<file path="src/rtl/speck_decrypt_iter.sv">
// speck_decrypt_iter
// Iterative SPECK32/64 decryption. A ciphertext/key pair is accepted in IDLE.
// The round keys are then expanded one per cycle (EXPAND) and the inverse
// rounds run last-to-first, one per cycle (DECRYPT). The plaintext is held in
// DONE until the consumer takes it.
//
// Handshakes: a transfer happens on a rising clk edge where valid and ready
// are both 1. The producer keeps valid (and data) until that edge, and ready
// may depend on state only. in_valid is ignored while in_ready is 0. pt stays
// stable while out_valid is 1 and out_ready is 0.
//
// Ports:
//   clk, rst_n          clock (rising edge), asynchronous active-low reset
//   in_valid/in_ready   ct/key input handshake, in_ready=1 only in IDLE
//   ct[31:0]            ciphertext {x, y}
//   key[63:0]           {l2, l1, l0, k0}
//   out_valid/out_ready plaintext output handshake
//   pt[31:0]            plaintext {x, y}
//   debug_round[4:0]    expansion index in EXPAND, round index in DECRYPT, else 0
module speck_decrypt_iter #(
    parameter int ROUNDS = 22
) (
    input  logic        clk,
    input  logic        rst_n,
    input  logic        in_valid,
    output logic        in_ready,
    input  logic [31:0] ct,
    input  logic [63:0] key,
    output logic        out_valid,
    input  logic        out_ready,
    output logic [31:0] pt,
    output logic [4:0]  debug_round
);

    typedef enum logic [1:0] {IDLE, EXPAND, DECRYPT, DONE} state_t;

    // For ROUNDS=1 LAST_EXP wraps, but EXPAND is never entered in that case.
    localparam logic [4:0] LAST_EXP = 5'(ROUNDS - 2);
    localparam logic [4:0] LAST_RND = 5'(ROUNDS - 1);

    state_t      state_q, state_d;
    logic [4:0]  cnt_q, cnt_d;
    logic [15:0] x_q, x_d;
    logic [15:0] y_q, y_d;
    logic [47:0] l_q, l_d;   // l window, [15:0] is the oldest word l_i
    logic [31:0] pt_q, pt_d;
    logic [15:0] rk_q [ROUNDS];

    logic        rk_we;
    logic [4:0]  rk_waddr;
    logic [15:0] rk_wdata;
    logic [15:0] rk_sel;
    logic [15:0] lnew, rk_new;
    logic [15:0] xy, y_inv, x_sub, x_inv;

    // rk[cnt] serves both phases: rk[i] during expansion, rk[r] during decryption.
    always_comb begin
        rk_sel = '0;
        for (int j = 0; j < ROUNDS; j++) begin
            if (cnt_q == 5'(j)) rk_sel = rk_q[j];
        end
    end

    // Key schedule step and inverse round.
    always_comb begin
        lnew   = (rk_sel + {l_q[6:0], l_q[15:7]}) ^ {11'd0, cnt_q};
        rk_new = {rk_sel[13:0], rk_sel[15:14]} ^ lnew;
        xy     = x_q ^ y_q;
        y_inv  = {xy[1:0], xy[15:2]};
        x_sub  = (x_q ^ rk_sel) - y_inv;
        x_inv  = {x_sub[8:0], x_sub[15:9]};
    end

    // State register.
    always_ff @(posedge clk or negedge rst_n) begin
        if (!rst_n) state_q <= IDLE;
        else        state_q <= state_d;
    end

    // Next-state logic.
    always_comb begin
        state_d = state_q;
        unique case (state_q)
            IDLE:    if (in_valid) state_d = (ROUNDS > 1) ? EXPAND : DECRYPT;
            EXPAND:  if (cnt_q == LAST_EXP) state_d = DECRYPT;
            DECRYPT: if (cnt_q == 5'd0) state_d = DONE;
            DONE:    if (out_ready) state_d = IDLE;
            default: state_d = IDLE;
        endcase
    end

    // Outputs decoded from registered state.
    always_comb begin
        in_ready    = (state_q == IDLE);
        out_valid   = (state_q == DONE);
        pt          = pt_q;
        debug_round = (state_q == EXPAND || state_q == DECRYPT) ? cnt_q : 5'd0;
    end

    // Datapath next-state.
    always_comb begin
        x_d      = x_q;
        y_d      = y_q;
        l_d      = l_q;
        cnt_d    = cnt_q;
        pt_d     = pt_q;
        rk_we    = 1'b0;
        rk_waddr = 5'd0;
        rk_wdata = 16'd0;
        unique case (state_q)
            IDLE: begin
                if (in_valid) begin
                    x_d      = ct[31:16];
                    y_d      = ct[15:0];
                    l_d      = key[63:16];
                    cnt_d    = (ROUNDS > 1) ? 5'd0 : LAST_RND;
                    rk_we    = 1'b1;
                    rk_waddr = 5'd0;
                    rk_wdata = key[15:0];
                end
            end
            EXPAND: begin
                rk_we    = 1'b1;
                rk_waddr = cnt_q + 5'd1;
                rk_wdata = rk_new;
                l_d      = {lnew, l_q[47:16]};
                cnt_d    = (cnt_q == LAST_EXP) ? LAST_RND : cnt_q + 5'd1;
            end
            DECRYPT: begin
                x_d = x_inv;
                y_d = y_inv;
                if (cnt_q == 5'd0) pt_d = {x_inv, y_inv};
                else               cnt_d = cnt_q - 5'd1;
            end
            DONE: begin
            end
            default: begin
            end
        endcase
    end

    always_ff @(posedge clk or negedge rst_n) begin
        if (!rst_n) begin
            x_q   <= '0;
            y_q   <= '0;
            l_q   <= '0;
            cnt_q <= '0;
            pt_q  <= '0;
            for (int j = 0; j < ROUNDS; j++) rk_q[j] <= '0;
        end else begin
            x_q   <= x_d;
            y_q   <= y_d;
            l_q   <= l_d;
            cnt_q <= cnt_d;
            pt_q  <= pt_d;
            for (int j = 0; j < ROUNDS; j++) begin
                if (rk_we && rk_waddr == 5'(j)) rk_q[j] <= rk_wdata;
            end
        end
    end

endmodule

</file>
<file path="config.mk">
export PLATFORM = asap7
export DESIGN_NAME = speck_decrypt_iter
export DESIGN_NICKNAME = d
export VERILOG_FILES = /design/src/rtl/speck_decrypt_iter.sv
export SDC_FILE = /design/constraint.sdc
export NUM_CORES = 1
export LEC_CHECK = 0
export BUFFER_PORTS_ARGS = -buffer_cell BUFx2_ASAP7_75t_R
export CAP_MARGIN = 20
export CORE_ASPECT_RATIO = 0.7
export CORE_MARGIN = 2
export CORE_UTILIZATION = 55
export CORNER = TC
export CTS_CLUSTER_DIAMETER = 40
export DETAILED_ROUTE_END_ITERATION = 10
export PLACE_DENSITY = 0.75
export SYNTH_ARGS = -nofsm -noshare
export SYNTH_HDL_FRONTEND = slang
export SYNTH_SLANG_ARGS = --single-unit
</file>
<file path="constraint.sdc">
# times in ps, capacitances in fF
create_clock -name clk -period 850 [get_ports clk]
set_input_delay 170 -clock clk [delete_from_list [all_inputs] [get_ports clk]]
set_output_delay 170 -clock clk [all_outputs]
set_load 1 [all_outputs]
</file>
==> run_results.csv, run 1 <==
group,metric,value,unit
status,status,"complete, no violations",
sta,max_freq,1228,MHz
layout,fillers,3387,
placement,place_hpwl,7682,µm
floorplan,die_h,26.27,µm
logic_synthesis,synth_ff_type,"DFFASRHQNx1",
drt,vias_per_cell,8.894,
clocking,postCtsResizedCells,0,
drt,post_drt_wl_per_cell,3.344,µm
logic_synthesis,synth_seq_area_share,0.4583,
drt,wl_m2,3636,µm
critical_path,crit_slowest_cell,"AND5x1",
logic_synthesis,syn_area_per_cell,0.1518,µm²
global_route,grt_pass1_vias,24070,
clocking,numCtsBuffers,25,
layout,final_util,0.6147,
drt,highest_layer,"M6",
floorplan,io_pins,139,
clocking,cts.clk_slew.worst_paths,20,ps
logic_synthesis,synthArstFlopShare,1.000,
global_route,grt_pass1_wl,15640,µm
critical_path,cp_slowest_stage_delay,94,ps
logic_synthesis,yosysTopAreaCell,"DFFASRHQNx1",
logic_synthesis,ys_top_cells_by_count,"DFFASRHQNx1, OA21x2, NAND2x1",
clocking,cts.htree.levels,1,
sta,post-route-period-util,0.9579,
sta,slew_viol_final,0,
logic_synthesis,synthCells,2567,
logic_synthesis,synth_top_area_share,0.4583,
floorplan,die_x,35.81,µm
layout,multi_input_area,187.4,µm²
clocking,cts_setup_buffers,0,
logic_synthesis,ys_warn_count,1,
logic_synthesis,synth_cell_types,50,
drt,dr.first_iter.drc_count,1181,
critical_path,worst-path-max-fanout,22,
critical_path,path_buf_inv,3,
sta,fin_crit,814.2,ps
clocking,clk_latency,107,ps
clocking,cts.sinks,471,
global_route,grt_usage,0.1327,
drt,dr_total_vias,29100,
drt,drt_pass1_iterations,5,
logic_synthesis,syn_area,389.6,µm²
floorplan,start_util,0.5611,
critical_path,cp-end-kind,"flip-flop",
sta,tightest_slew,290.4,ps
run,maxCapViolCount,0,
global_route,grt_max_degree,137,
global_route,grt-ovfl-total,0,
layout,regArea,178.5,µm²
sta,skew,14.08,ps
drt,wl_m4,2446,µm
placement,routabilityCongestion,0.6287,
sta,max_slew_margin,0.09262,
layout,drive_gt1_frac,0.3350,
critical_path,arrival,888,ps
layout,area.growth.synth_to_final,9.557,%
critical_path,crit_top_cell,"OR2x2",
floorplan,rows,81,
clocking,cts-root-buf,"BUFx8",
logic_synthesis,yosysMostFrequentCell,"DFFASRHQNx1",
sta,setup-violations-final,0,
critical_path,crit_family,"simple AND/OR/NAND/NOR gates",
floorplan,core_area,694.4,µm²
layout,nNetsFinal,3153,
critical_path,start_kind,"flip-flop",
sta,rsz0062_at_grt,"false",
clocking,cts_hold_buffers,0,
placement,port-buffer-count,138,
drt,ant_nets,0,
clocking,clock_path_buffers,3,
clocking,cts_tree,"done",
drt,drc,0,
drt,routed-wl-m3,4635,µm
critical_path,critPathRequiredTime,924,ps
worst_hold_path,hp-class,"reg -> reg",
floorplan,dieArea,940.7,µm²
layout,diodes,0,
sta,finalHoldViolCount,0,
sta,tns,0,ps
drt,routed_wl,10940,µm
critical_path,critical_path_class,"reg -> reg",
logic_synthesis,ys_top_cells_by_area,"DFFASRHQNx1, OA21x2, NAND2x1",
critical_path,path_cells,"BUFx3 -> INVx2 -> AND5x1 -> AO221x1 -> AO211x2 -> AND4x2 -> OR2x2 -> FAx1 -> INVx1 -> AND4x1 -> OA31x2 -> OA22x2 -> OA211x2 -> OR3x1 -> AND3x1 -> OR2x2 -> XNOR2x2 -> OAI21x1",
logic_synthesis,ys_ff_latch,471,
==> path summary, 6_finish.rpt <==
| kind | from | to | slack, ps | cells after the start |
|---|---|---|---|---|
| worst max-delay path | cnt_q[2]$_DFFE_PN0P_ | rk_q[78]$_DFFE_PN0P_ | 36 | 18 |
| worst min-delay path | rk_q[14]$_DFFE_PN0P_ | rk_q[14]$_DFFE_PN0P_ | 58 | 1 |
| worst max register to register | cnt_q[2]$_DFFE_PN0P_ | rk_q[78]$_DFFE_PN0P_ | 36 | 18 |
| worst min register to register | rk_q[14]$_DFFE_PN0P_ | rk_q[14]$_DFFE_PN0P_ | 58 | 1 |
| max in group asynchronous | rst_n | rk_q[249]$_DFFE_PN0P_ | 531 | 2 |
| min in group asynchronous | rst_n | rk_q[309]$_DFFE_PN0P_ | 73 | 1 |
==> per-layer routing <==
layer / GRT usage / vias to the layer above
M7: 0 / -
M6: 0.001994 / 0
M5: 0.01385 / 8
M4: 0.07288 / 222
M3: 0.2293 / 3431
M2: 0.3441 / 16000
M1: - / 9444
==> stage by stage <==
step	setup WS [ps]	cells	instance area (µm²)	hold slack, ps
after floorplan	178.0	3037	410.2	54.65
after global placement	70.54	3226	415.4	56.62
after detailed placement	63.92	3226	415.4	57.60
after CTS	47.92	3271	426.4	57.51
after global routing	24.46	3272	426.9	59.61
final	35.82	3272	426.9	58.30
==> cell families (layout without fill, tap and decap cells) <==
family	count (synthesis)	in the layout	share of synthesized area
DFF	471	471	0.4583
AOI/OAI and AO/OA	830	830	0.2511
adders and majority gates	19	19	0.006773
other	1	471	0.0001123
buffers and inverters	366	398	0.06077
xor gates and xnor gates	104	104	0.04300
and+or+nand+nor	776	776	0.1800
==> sequential cells by signal (all words and copies together), names as in the netlist <==
| register | cells |
|---|---|
| pt | 32 |
| state_q | 2 |
| y_q | 16 |
| rk_q | 352 |
| l_q | 48 |
| cnt_q | 5 |
| x_q | 16 |
==> layout by cell type, fill, tap and decap left out, drive strengths merged, types with 4 or more instances in the layout <==
cell       synthesis  final
DFFASRHQN        471    471
TIEHI              1    471
OA21             416    416
NAND2            412    412
BUF              218    238
INV              148    156
AO221             75     75
NOR2              72     72
AO21              71     71
XNOR2             70     70
OA22              66     66
OR3               63     63
OR2               49     49
AND2              48     48
OR4               40     40
AND3              36     36
XOR2              34     34
OAI21             33     33
AND4              30     30
OA222             27     27
AOI21             25     25
OA211             24     24
AO32              23     23
AO22              21     21
MAJ               17     17
OR5               15     15
AOI22             13     13
AO211              8      8
AND5               7      7
OAI22              6      6
AOI211             6      6
OA33               5      5
OA221              4      4
CKINVDC            0      4
==> cell type report <==
| cell class | count | share of cell area |
|---|---|---|
| Tie cell | 471 | 0.04826 |
| Clock inverter | 12 | 0.004884 |
| Tap cell | 203 | 0.01387 |
| Timing Repair Buffer | 205 | 0.03945 |
| Sequential cell | 471 | 0.4183 |
| Inverter | 148 | 0.01530 |
| Clock buffer | 33 | 0.02101 |
| Multi-Input combinational cell | 1729 | 0.4389 |
Power of run 1 is not shown: default switching activity piles up to over one toggle a cycle in this logic, so the estimate is an artifact.
==> run 2: changes to the inputs <==
ABC_AREA = 1   (was default)
PLACE_DENSITY = 0.74   (was 0.75)
==> run 2 against run 1 <==
The flow now finishes with violations (slew limit). Worst hold slack worse by 0.81 ps. Cell count up 18%. Sequential share of layout area down 3.7 points. Critical path depth up 2. Wire length up 0.47%. Register-to-register slack better by 13 ps. Core utilization down 1.0 points. Count of clock-buffer cells in the layout up 5. Die area up 9.1%. Clock skew down 2.2 ps. Via count up 6.8%. Cell area up 9.7%. Critical endpoint is now rk_q[350]$_DFFE_PN0P_. Highest routed layer unchanged.
==> run_results.csv, run 2 <==
group,metric,value,unit
floorplan,die_h,27.41,µm
critical_path,r2r_end,"rk_q[350]$_DFFE_PN0P_",
logic_synthesis,ys_ff_latch,471,
layout,finalNonFillerCells,3860,
critical_path,worst-path-max-fanout,17,
clocking,clk_latency,102,ps
clocking,cts_tree,"done",
logic_synthesis,synth_seq_area_share,0.4148,
global_route,grt_pass1_vias,25970,
sta,tightest_slew,374.1,ps
worst_hold_path,hold_depth,1,
drt,ant_nets,0,
drt,drt_pass1_iterations,6,
logic_synthesis,synthCells,3103,
logic_synthesis,synth_cell_types,50,
sta,tns,0,ps
logic_synthesis,synthArstFlopShare,1.000,
power_and_ir_drop,power,4.900,mW
worst_hold_path,hold_end,"y_q[3]$_DFFE_PN0P_",
power_and_ir_drop,peakVddDrop,6.334,mV
floorplan,start_util,0.5554,
layout,area.growth.synth_to_final,8.831,%
floorplan,dieArea,1026,µm²
logic_synthesis,syn_area,430.4,µm²
global_route,grt-ovfl-total,0,
critical_path,crit_top_cell,"AOI21x1",
floorplan,die_x,37.44,µm
logic_synthesis,synth-compound-area-share,0.2343,
critical_path,critical_path_class,"reg -> reg",
critical_path,regToRegSetupSlack,49,ps
sta,fin_ws,49.07,ps
logic_synthesis,yosysTopAreaCell,"DFFASRHQNx1",
placement,place_inst,3816,
layout,nNetsFinal,3729,
logic_synthesis,ys_warn_count,1,
drt,routed_wl,10990,µm
critical_path,arrival,873,ps
clocking,clock_path_buffers,3,
placement,port-buffer-count,138,
sta,skew,11.87,ps
sta,max_freq,1249,MHz
logic_synthesis,yosysMostFrequentCell,"DFFASRHQNx1",
drt,dr.first_iter.drc_count,923,
placement,routabilityCongestion,0.6160,
clocking,cts.sinks,471,
drt,vias_per_cell,8.049,
logic_synthesis,syn_area_per_cell,0.1387,µm²
clocking,cts.clk_slew.worst_paths,19,ps
sta,post-route-period-util,0.9423,
layout,final_util,0.6045,
status,violations,"slew limit",
layout,regMostFlops,"rk_q",
floorplan,io_pins,139,
drt,dr_total_vias,31070,
sta,setup-violations-final,0,
placement,place_ws,69.55,ps
power_and_ir_drop,powerDensity,10460,nW/µm²
layout,layout_common_cells,"DFFASRHQNx1, TIEHIx1, INVx1",
logic_synthesis,synth_ff_type,"DFFASRHQNx1",
layout,largest_reg_flops,352,
logic_synthesis,ys_top_cells_by_area,"DFFASRHQNx1, AOI21x1, NOR2x1",
clocking,postCtsResizedCells,0,
clocking,cts.htree.levels,1,
sta,finalHoldViolCount,0,
drt,post_drt_wl_per_cell,2.848,µm
logic_synthesis,synth_top_area_share,0.4148,
status,status,"finished, violations left",
logic_synthesis,synthAdderAreaFrac,0.001863,
critical_path,critPathRequiredTime,922,ps
layout,fillers,4074,
critical_path,path_cells,"BUFx3 -> NAND2x2 -> NOR2x2 -> AND2x2 -> INVx1 -> OA21x2 -> AOI21x1 -> NOR2x1 -> FAx1 -> MAJx2 -> AOI21x1 -> OAI21x1 -> INVx1 -> NOR2x1 -> OAI21x1 -> NAND2x1 -> AOI21x1 -> AOI21x1 -> BUFx6f -> AOI21x1",
logic_synthesis,synth_comb_area_leader,"simple AND/OR/NAND/NOR gates",
global_route,grt_usage,0.1250,
global_route,grt_max_degree,121,
critical_path,r2r_start,"cnt_q[1]$_DFFE_PN0P_",
sta,slew_viol_final,44,
sta,rsz0062_at_grt,"false",
layout,regArea,178.5,µm²
layout,multi_input_area,217.7,µm²
clocking,cts_hold_buffers,0,
layout,diodes,0,
worst_hold_path,hp-start,"y_q[3]$_DFFE_PN0P_",
critical_path,reg2regPathDepth,20,
clocking,cts-root-buf,"BUFx8",
placement,place_hpwl,8116,µm
clocking,numCtsBuffers,25,
run,maxCapViolCount,0,
critical_path,crit_slowest_cell,"DFFASRHQNx1",
floorplan,rows,86,
worst_hold_path,hp-class,"reg -> reg",
drt,drc,0,
critical_path,start_kind,"flip-flop",
floorplan,core_area,774.9,µm²
sta,max_slew_margin,-0.1691,
logic_synthesis,ys_top_cells_by_count,"DFFASRHQNx1, INVx1, AOI21x1",
global_route,grt_pass1_wl,16090,µm
logic_synthesis,synth_xor_area_frac,0.03096,
sta,fin_crit,800.9,ps
critical_path,cp-end-kind,"flip-flop",
critical_path,cp_slowest_stage_delay,106,ps
logic_synthesis,yosys.area_share.simple,0.2387,
power_and_ir_drop,cellLeakagePower,344.7,nW
clocking,cts_setup_buffers,0,
layout,drive_gt1_frac,0.2003,
==> run 2: cell types whose count changed in the layout (fill, tap and decap cells not counted), sizes merged, moves of 46 or more <==
cell,previous run,this run
AND2,48,232
AO21,71,213
AO221,75,22
AOI21,25,366
INV,156,411
NAND2,412,180
NAND3,3,69
NOR2,72,344
OA21,416,68
OA22,66,14
OAI21,33,145
OR2,49,3
XNOR2,70,6
==> run 2: cell families (layout without fill, tap and decap cells) <==
group	after synthesis	count (layout)
and+or+nand+nor	1049	1049
AOI/OAI and AO/OA	905	905
buffers and inverters	589	660
DFF	471	471
xor gates and xnor gates	83	83
adders and majority gates	5	5
other	1	471
==> run 2: how the worst max path moves through the flow <==
stage | cells past startpoint | start | end
final | 20 | cnt_q[1]$_DFFE_PN0P_ | rk_q[350]$_DFFE_PN0P_
after global routing | 20 | cnt_q[1]$_DFFE_PN0P_ | rk_q[254]$_DFFE_PN0P_
after CTS | 20 | cnt_q[1]$_DFFE_PN0P_ | rk_q[350]$_DFFE_PN0P_
after detailed placement | 20 | cnt_q[1]$_DFFE_PN0P_ | rk_q[254]$_DFFE_PN0P_
after global placement | 18 | cnt_q[1]$_DFFE_PN0P_ | rk_q[311]$_DFFE_PN0P_
after floorplan | 24 | cnt_q[3]$_DFFE_PN0P_ | rk_q[56]$_DFFE_PN0P_
==> run 2: final cells by class <==
class,count,share of cell area
clock buffer,38,0.01958
clock inverter,6,0.0009960
inverter,405,0.03900
multi-input combinational,2042,0.4648
sequential,471,0.3812
tap,216,0.01345
tie,471,0.04398
timing repair buffer,211,0.03707
==> run 2: layer usage <==
layer  vias up  global-route usage  routed length [µm]
M2       17410              0.3309                4029
M7           -                   0                   0
M4         216             0.04829                1915
M6           0                   0                   6
M5           4             0.01904                 272
M1       10700                   -                   -
M3        2742              0.2205                4771
==> run 2: worst max-delay path: cells and delay by family, from the launching register on <==
kind	cells	cell delay, ps
compound gates	8	205
buf+inv	4	185
simple gates	6	165
flops	1	106
fa+ha+maj	2	86
==> run 2: power by group <==
part           internal [mW]  leakage, nW  switching, mW
logic                   1.20          245           2.15
clock network          0.225         14.5          0.229
registers              0.951         85.5          0.149
total                   2.37          345           2.53
==> run 2: per-stage QoR <==
step / hold slack [ps] / area [µm²]
floorplan: 56.66 / 451.0
global placement: 57.82 / 458.8
detailed placement: 58.48 / 458.8
CTS: 57.98 / 468.4
global route: 58.93 / 468.4
finish: 57.49 / 468.4
No activity file was read; power rests on OpenSTA's default activity.
==> run 3: changes to the inputs <==
CORE_ASPECT_RATIO = 0.9   (was 0.7)
CORE_MARGIN = 1   (was 2)
==> run 3 against run 2 <==
The flow still finishes with violations (slew limit). First-iteration DRC count is 22% lower. Cell count increased by 1.1%. Count of clock-buffer cells in the layout down 6. Core utilization increased by 0.86 points. Critical endpoint is now rk_q[185]$_DFFE_PN0P_.
==> run_results.csv, run 3 (synthesis gave the netlist of run 2 again) <==
group,metric,value,unit
floorplan,die_x,31.49,µm
clocking,cts_hold_buffers,0,
critical_path,reg2regPathDepth,22,
clocking,numCtsBuffers,27,
floorplan,start_util,0.5584,
critical_path,crit_top_cell,"AOI21x1",
global_route,grt_pass1_wl,15820,µm
floorplan,core_area,770.8,µm²
drt,dr_total_vias,30510,
clocking,cts_tree,"done",
drt,post_drt_wl_per_cell,2.757,µm
placement,routabilityCongestion,0.6118,
clocking,cts.sinks,471,
clocking,clock_path_buffers,3,
drt,ant_nets,0,
drt,routed_wl,10760,µm
critical_path,path_buf_inv,5,
critical_path,critical_path_class,"reg -> reg",
critical_path,crit_slowest_cell,"DFFASRHQNx1",
drt,drc,0,
critical_path,crit_family,"compound AO/OA/AOI/OAI gates",
status,violations,"slew limit",
clocking,clk_latency,110,ps
sta,slew_viol_final,9,
clocking,cts.clk_slew.worst_paths,21,ps
critical_path,r2r_start,"cnt_q[4]$_DFFE_PN0P_",
global_route,grt_pass1_vias,26230,
sta,setup-violations-final,0,
floorplan,die_h,28.54,µm
critical_path,start_kind,"flip-flop",
clocking,cts_setup_buffers,0,
sta,post-route-period-util,0.9380,
sta,tightest_slew,324.1,ps
floorplan,io_pins,139,
placement,place_hpwl,7895,µm
layout,regMostFlops,"rk_q",
global_route,grt_max_degree,117,
sta,tns,0,ps
sta,max_freq,1254,MHz
global_route,grt-ovfl-total,0,
critical_path,cp-end-kind,"flip-flop",
layout,diodes,0,
critical_path,worst-path-max-fanout,17,
critical_path,regToRegSetupSlack,53,ps
drt,dr.first_iter.drc_count,721,
drt,vias_per_cell,7.817,
layout,drive_gt1_frac,0.2038,
sta,max_slew_margin,-0.01289,
global_route,grt_usage,0.1403,
critical_path,r2r_end,"rk_q[185]$_DFFE_PN0P_",
worst_hold_path,hold_depth,1,
clocking,cts.htree.levels,1,
worst_hold_path,hp-class,"reg -> reg",
layout,fillers,4180,
placement,port-buffer-count,138,
layout,layout_common_cells,"DFFASRHQNx1, TIEHIx1, INVx1",
layout,nNetsFinal,3741,
sta,skew,18.05,ps
clocking,cts-root-buf,"BUFx8",
worst_hold_path,hp-start,"y_q[8]$_DFFE_PN0P_",
floorplan,dieArea,898.6,µm²
critical_path,critPathRequiredTime,941,ps
sta,fin_crit,797.3,ps
critical_path,cp_slowest_stage_delay,116,ps
layout,largest_reg_flops,352,
worst_hold_path,hold_end,"y_q[8]$_DFFE_PN0P_",
clocking,postCtsResizedCells,0,
floorplan,rows,97,
layout,area.growth.synth_to_final,9.800,%
sta,rsz0062_at_grt,"false",
run,maxCapViolCount,0,
sta,hold_ws,57.44,ps
critical_path,path_cells,"INVx4 -> NOR3x2 -> AND3x2 -> INVx3 -> OA21x2 -> NAND3x1 -> AOI21x1 -> AOI21x1 -> NOR2x2 -> NAND2x2 -> NOR2x1 -> OAI21x1 -> OAI21x1 -> INVx2 -> AOI21x1 -> OAI21x1 -> NAND2x1 -> INVx2 -> NAND2x1 -> AOI21x1 -> BUFx6f -> AOI21x1",
drt,drt_pass1_iterations,6,
critical_path,arrival,888,ps
status,status,"finished, violations left",
sta,finalHoldViolCount,0,
layout,final_util,0.6131,
==> run 3: cell type report <==
| cell class | instances | area, µm² | share of cell area |
|---|---|---|---|
| multi-input cells | 2042 | 217.7 | 0.4607 |
| flip-flops and latches | 471 | 178.5 | 0.3778 |
| tie cells | 471 | 20.60 | 0.04359 |
| inverters | 405 | 18.27 | 0.03866 |
| repair buffers | 221 | 18.06 | 0.03822 |
| clock buffers | 32 | 8.923 | 0.01888 |
| well taps | 243 | 7.086 | 0.01499 |
| clock inverters | 18 | 3.397 | 0.007188 |
==> run 3: through the flow <==
| stage | instance area [µm²] | setup WS [ps] | cells |
|---|---|---|---|
| floorplan | 451.0 | 208.4 | 3573 |
| global placement | 460.3 | 87.14 | 3853 |
| detailed placement | 460.3 | 77.48 | 3853 |
| CTS | 472.6 | 69.64 | 3903 |
| global route | 472.6 | 29.56 | 3903 |
| finish | 472.6 | 52.67 | 3903 |
==> run 3: worst max path at each step <==
| stage | from | endpoint | slack (ps) | cells after the start |
|---|---|---|---|---|
| 6_report | cnt_q[4]$_DFFE_PN0P_ | rk_q[185]$_DFFE_PN0P_ | 53 | 22 |
| 5_1_grt | cnt_q[4]$_DFFE_PN0P_ | rk_q[201]$_DFFE_PN0P_ | 30 | 22 |
| 4_1_cts | cnt_q[4]$_DFFE_PN0P_ | rk_q[153]$_DFFE_PN0P_ | 70 | 22 |
| 3_5_place_dp | cnt_q[4]$_DFFE_PN0P_ | rk_q[233]$_DFFE_PN0P_ | 77 | 22 |
| 3_3_place_gp | cnt_q[4]$_DFFE_PN0P_ | rk_q[233]$_DFFE_PN0P_ | 87 | 22 |
| 2_1_floorplan | cnt_q[3]$_DFFE_PN0P_ | rk_q[56]$_DFFE_PN0P_ | 208 | 24 |
==> run 3: layer usage <==
metal	global-route usage	vias to the layer above	routed length (µm)
M3	0.2827	2425	5215
M1	-	10730	-
M6	0	5	1
M5	0.01973	7	242
M7	0	-	4
M2	0.3462	17140	3723
M4	0.04008	203	1574
Power of run 3 is left out for the same reason.
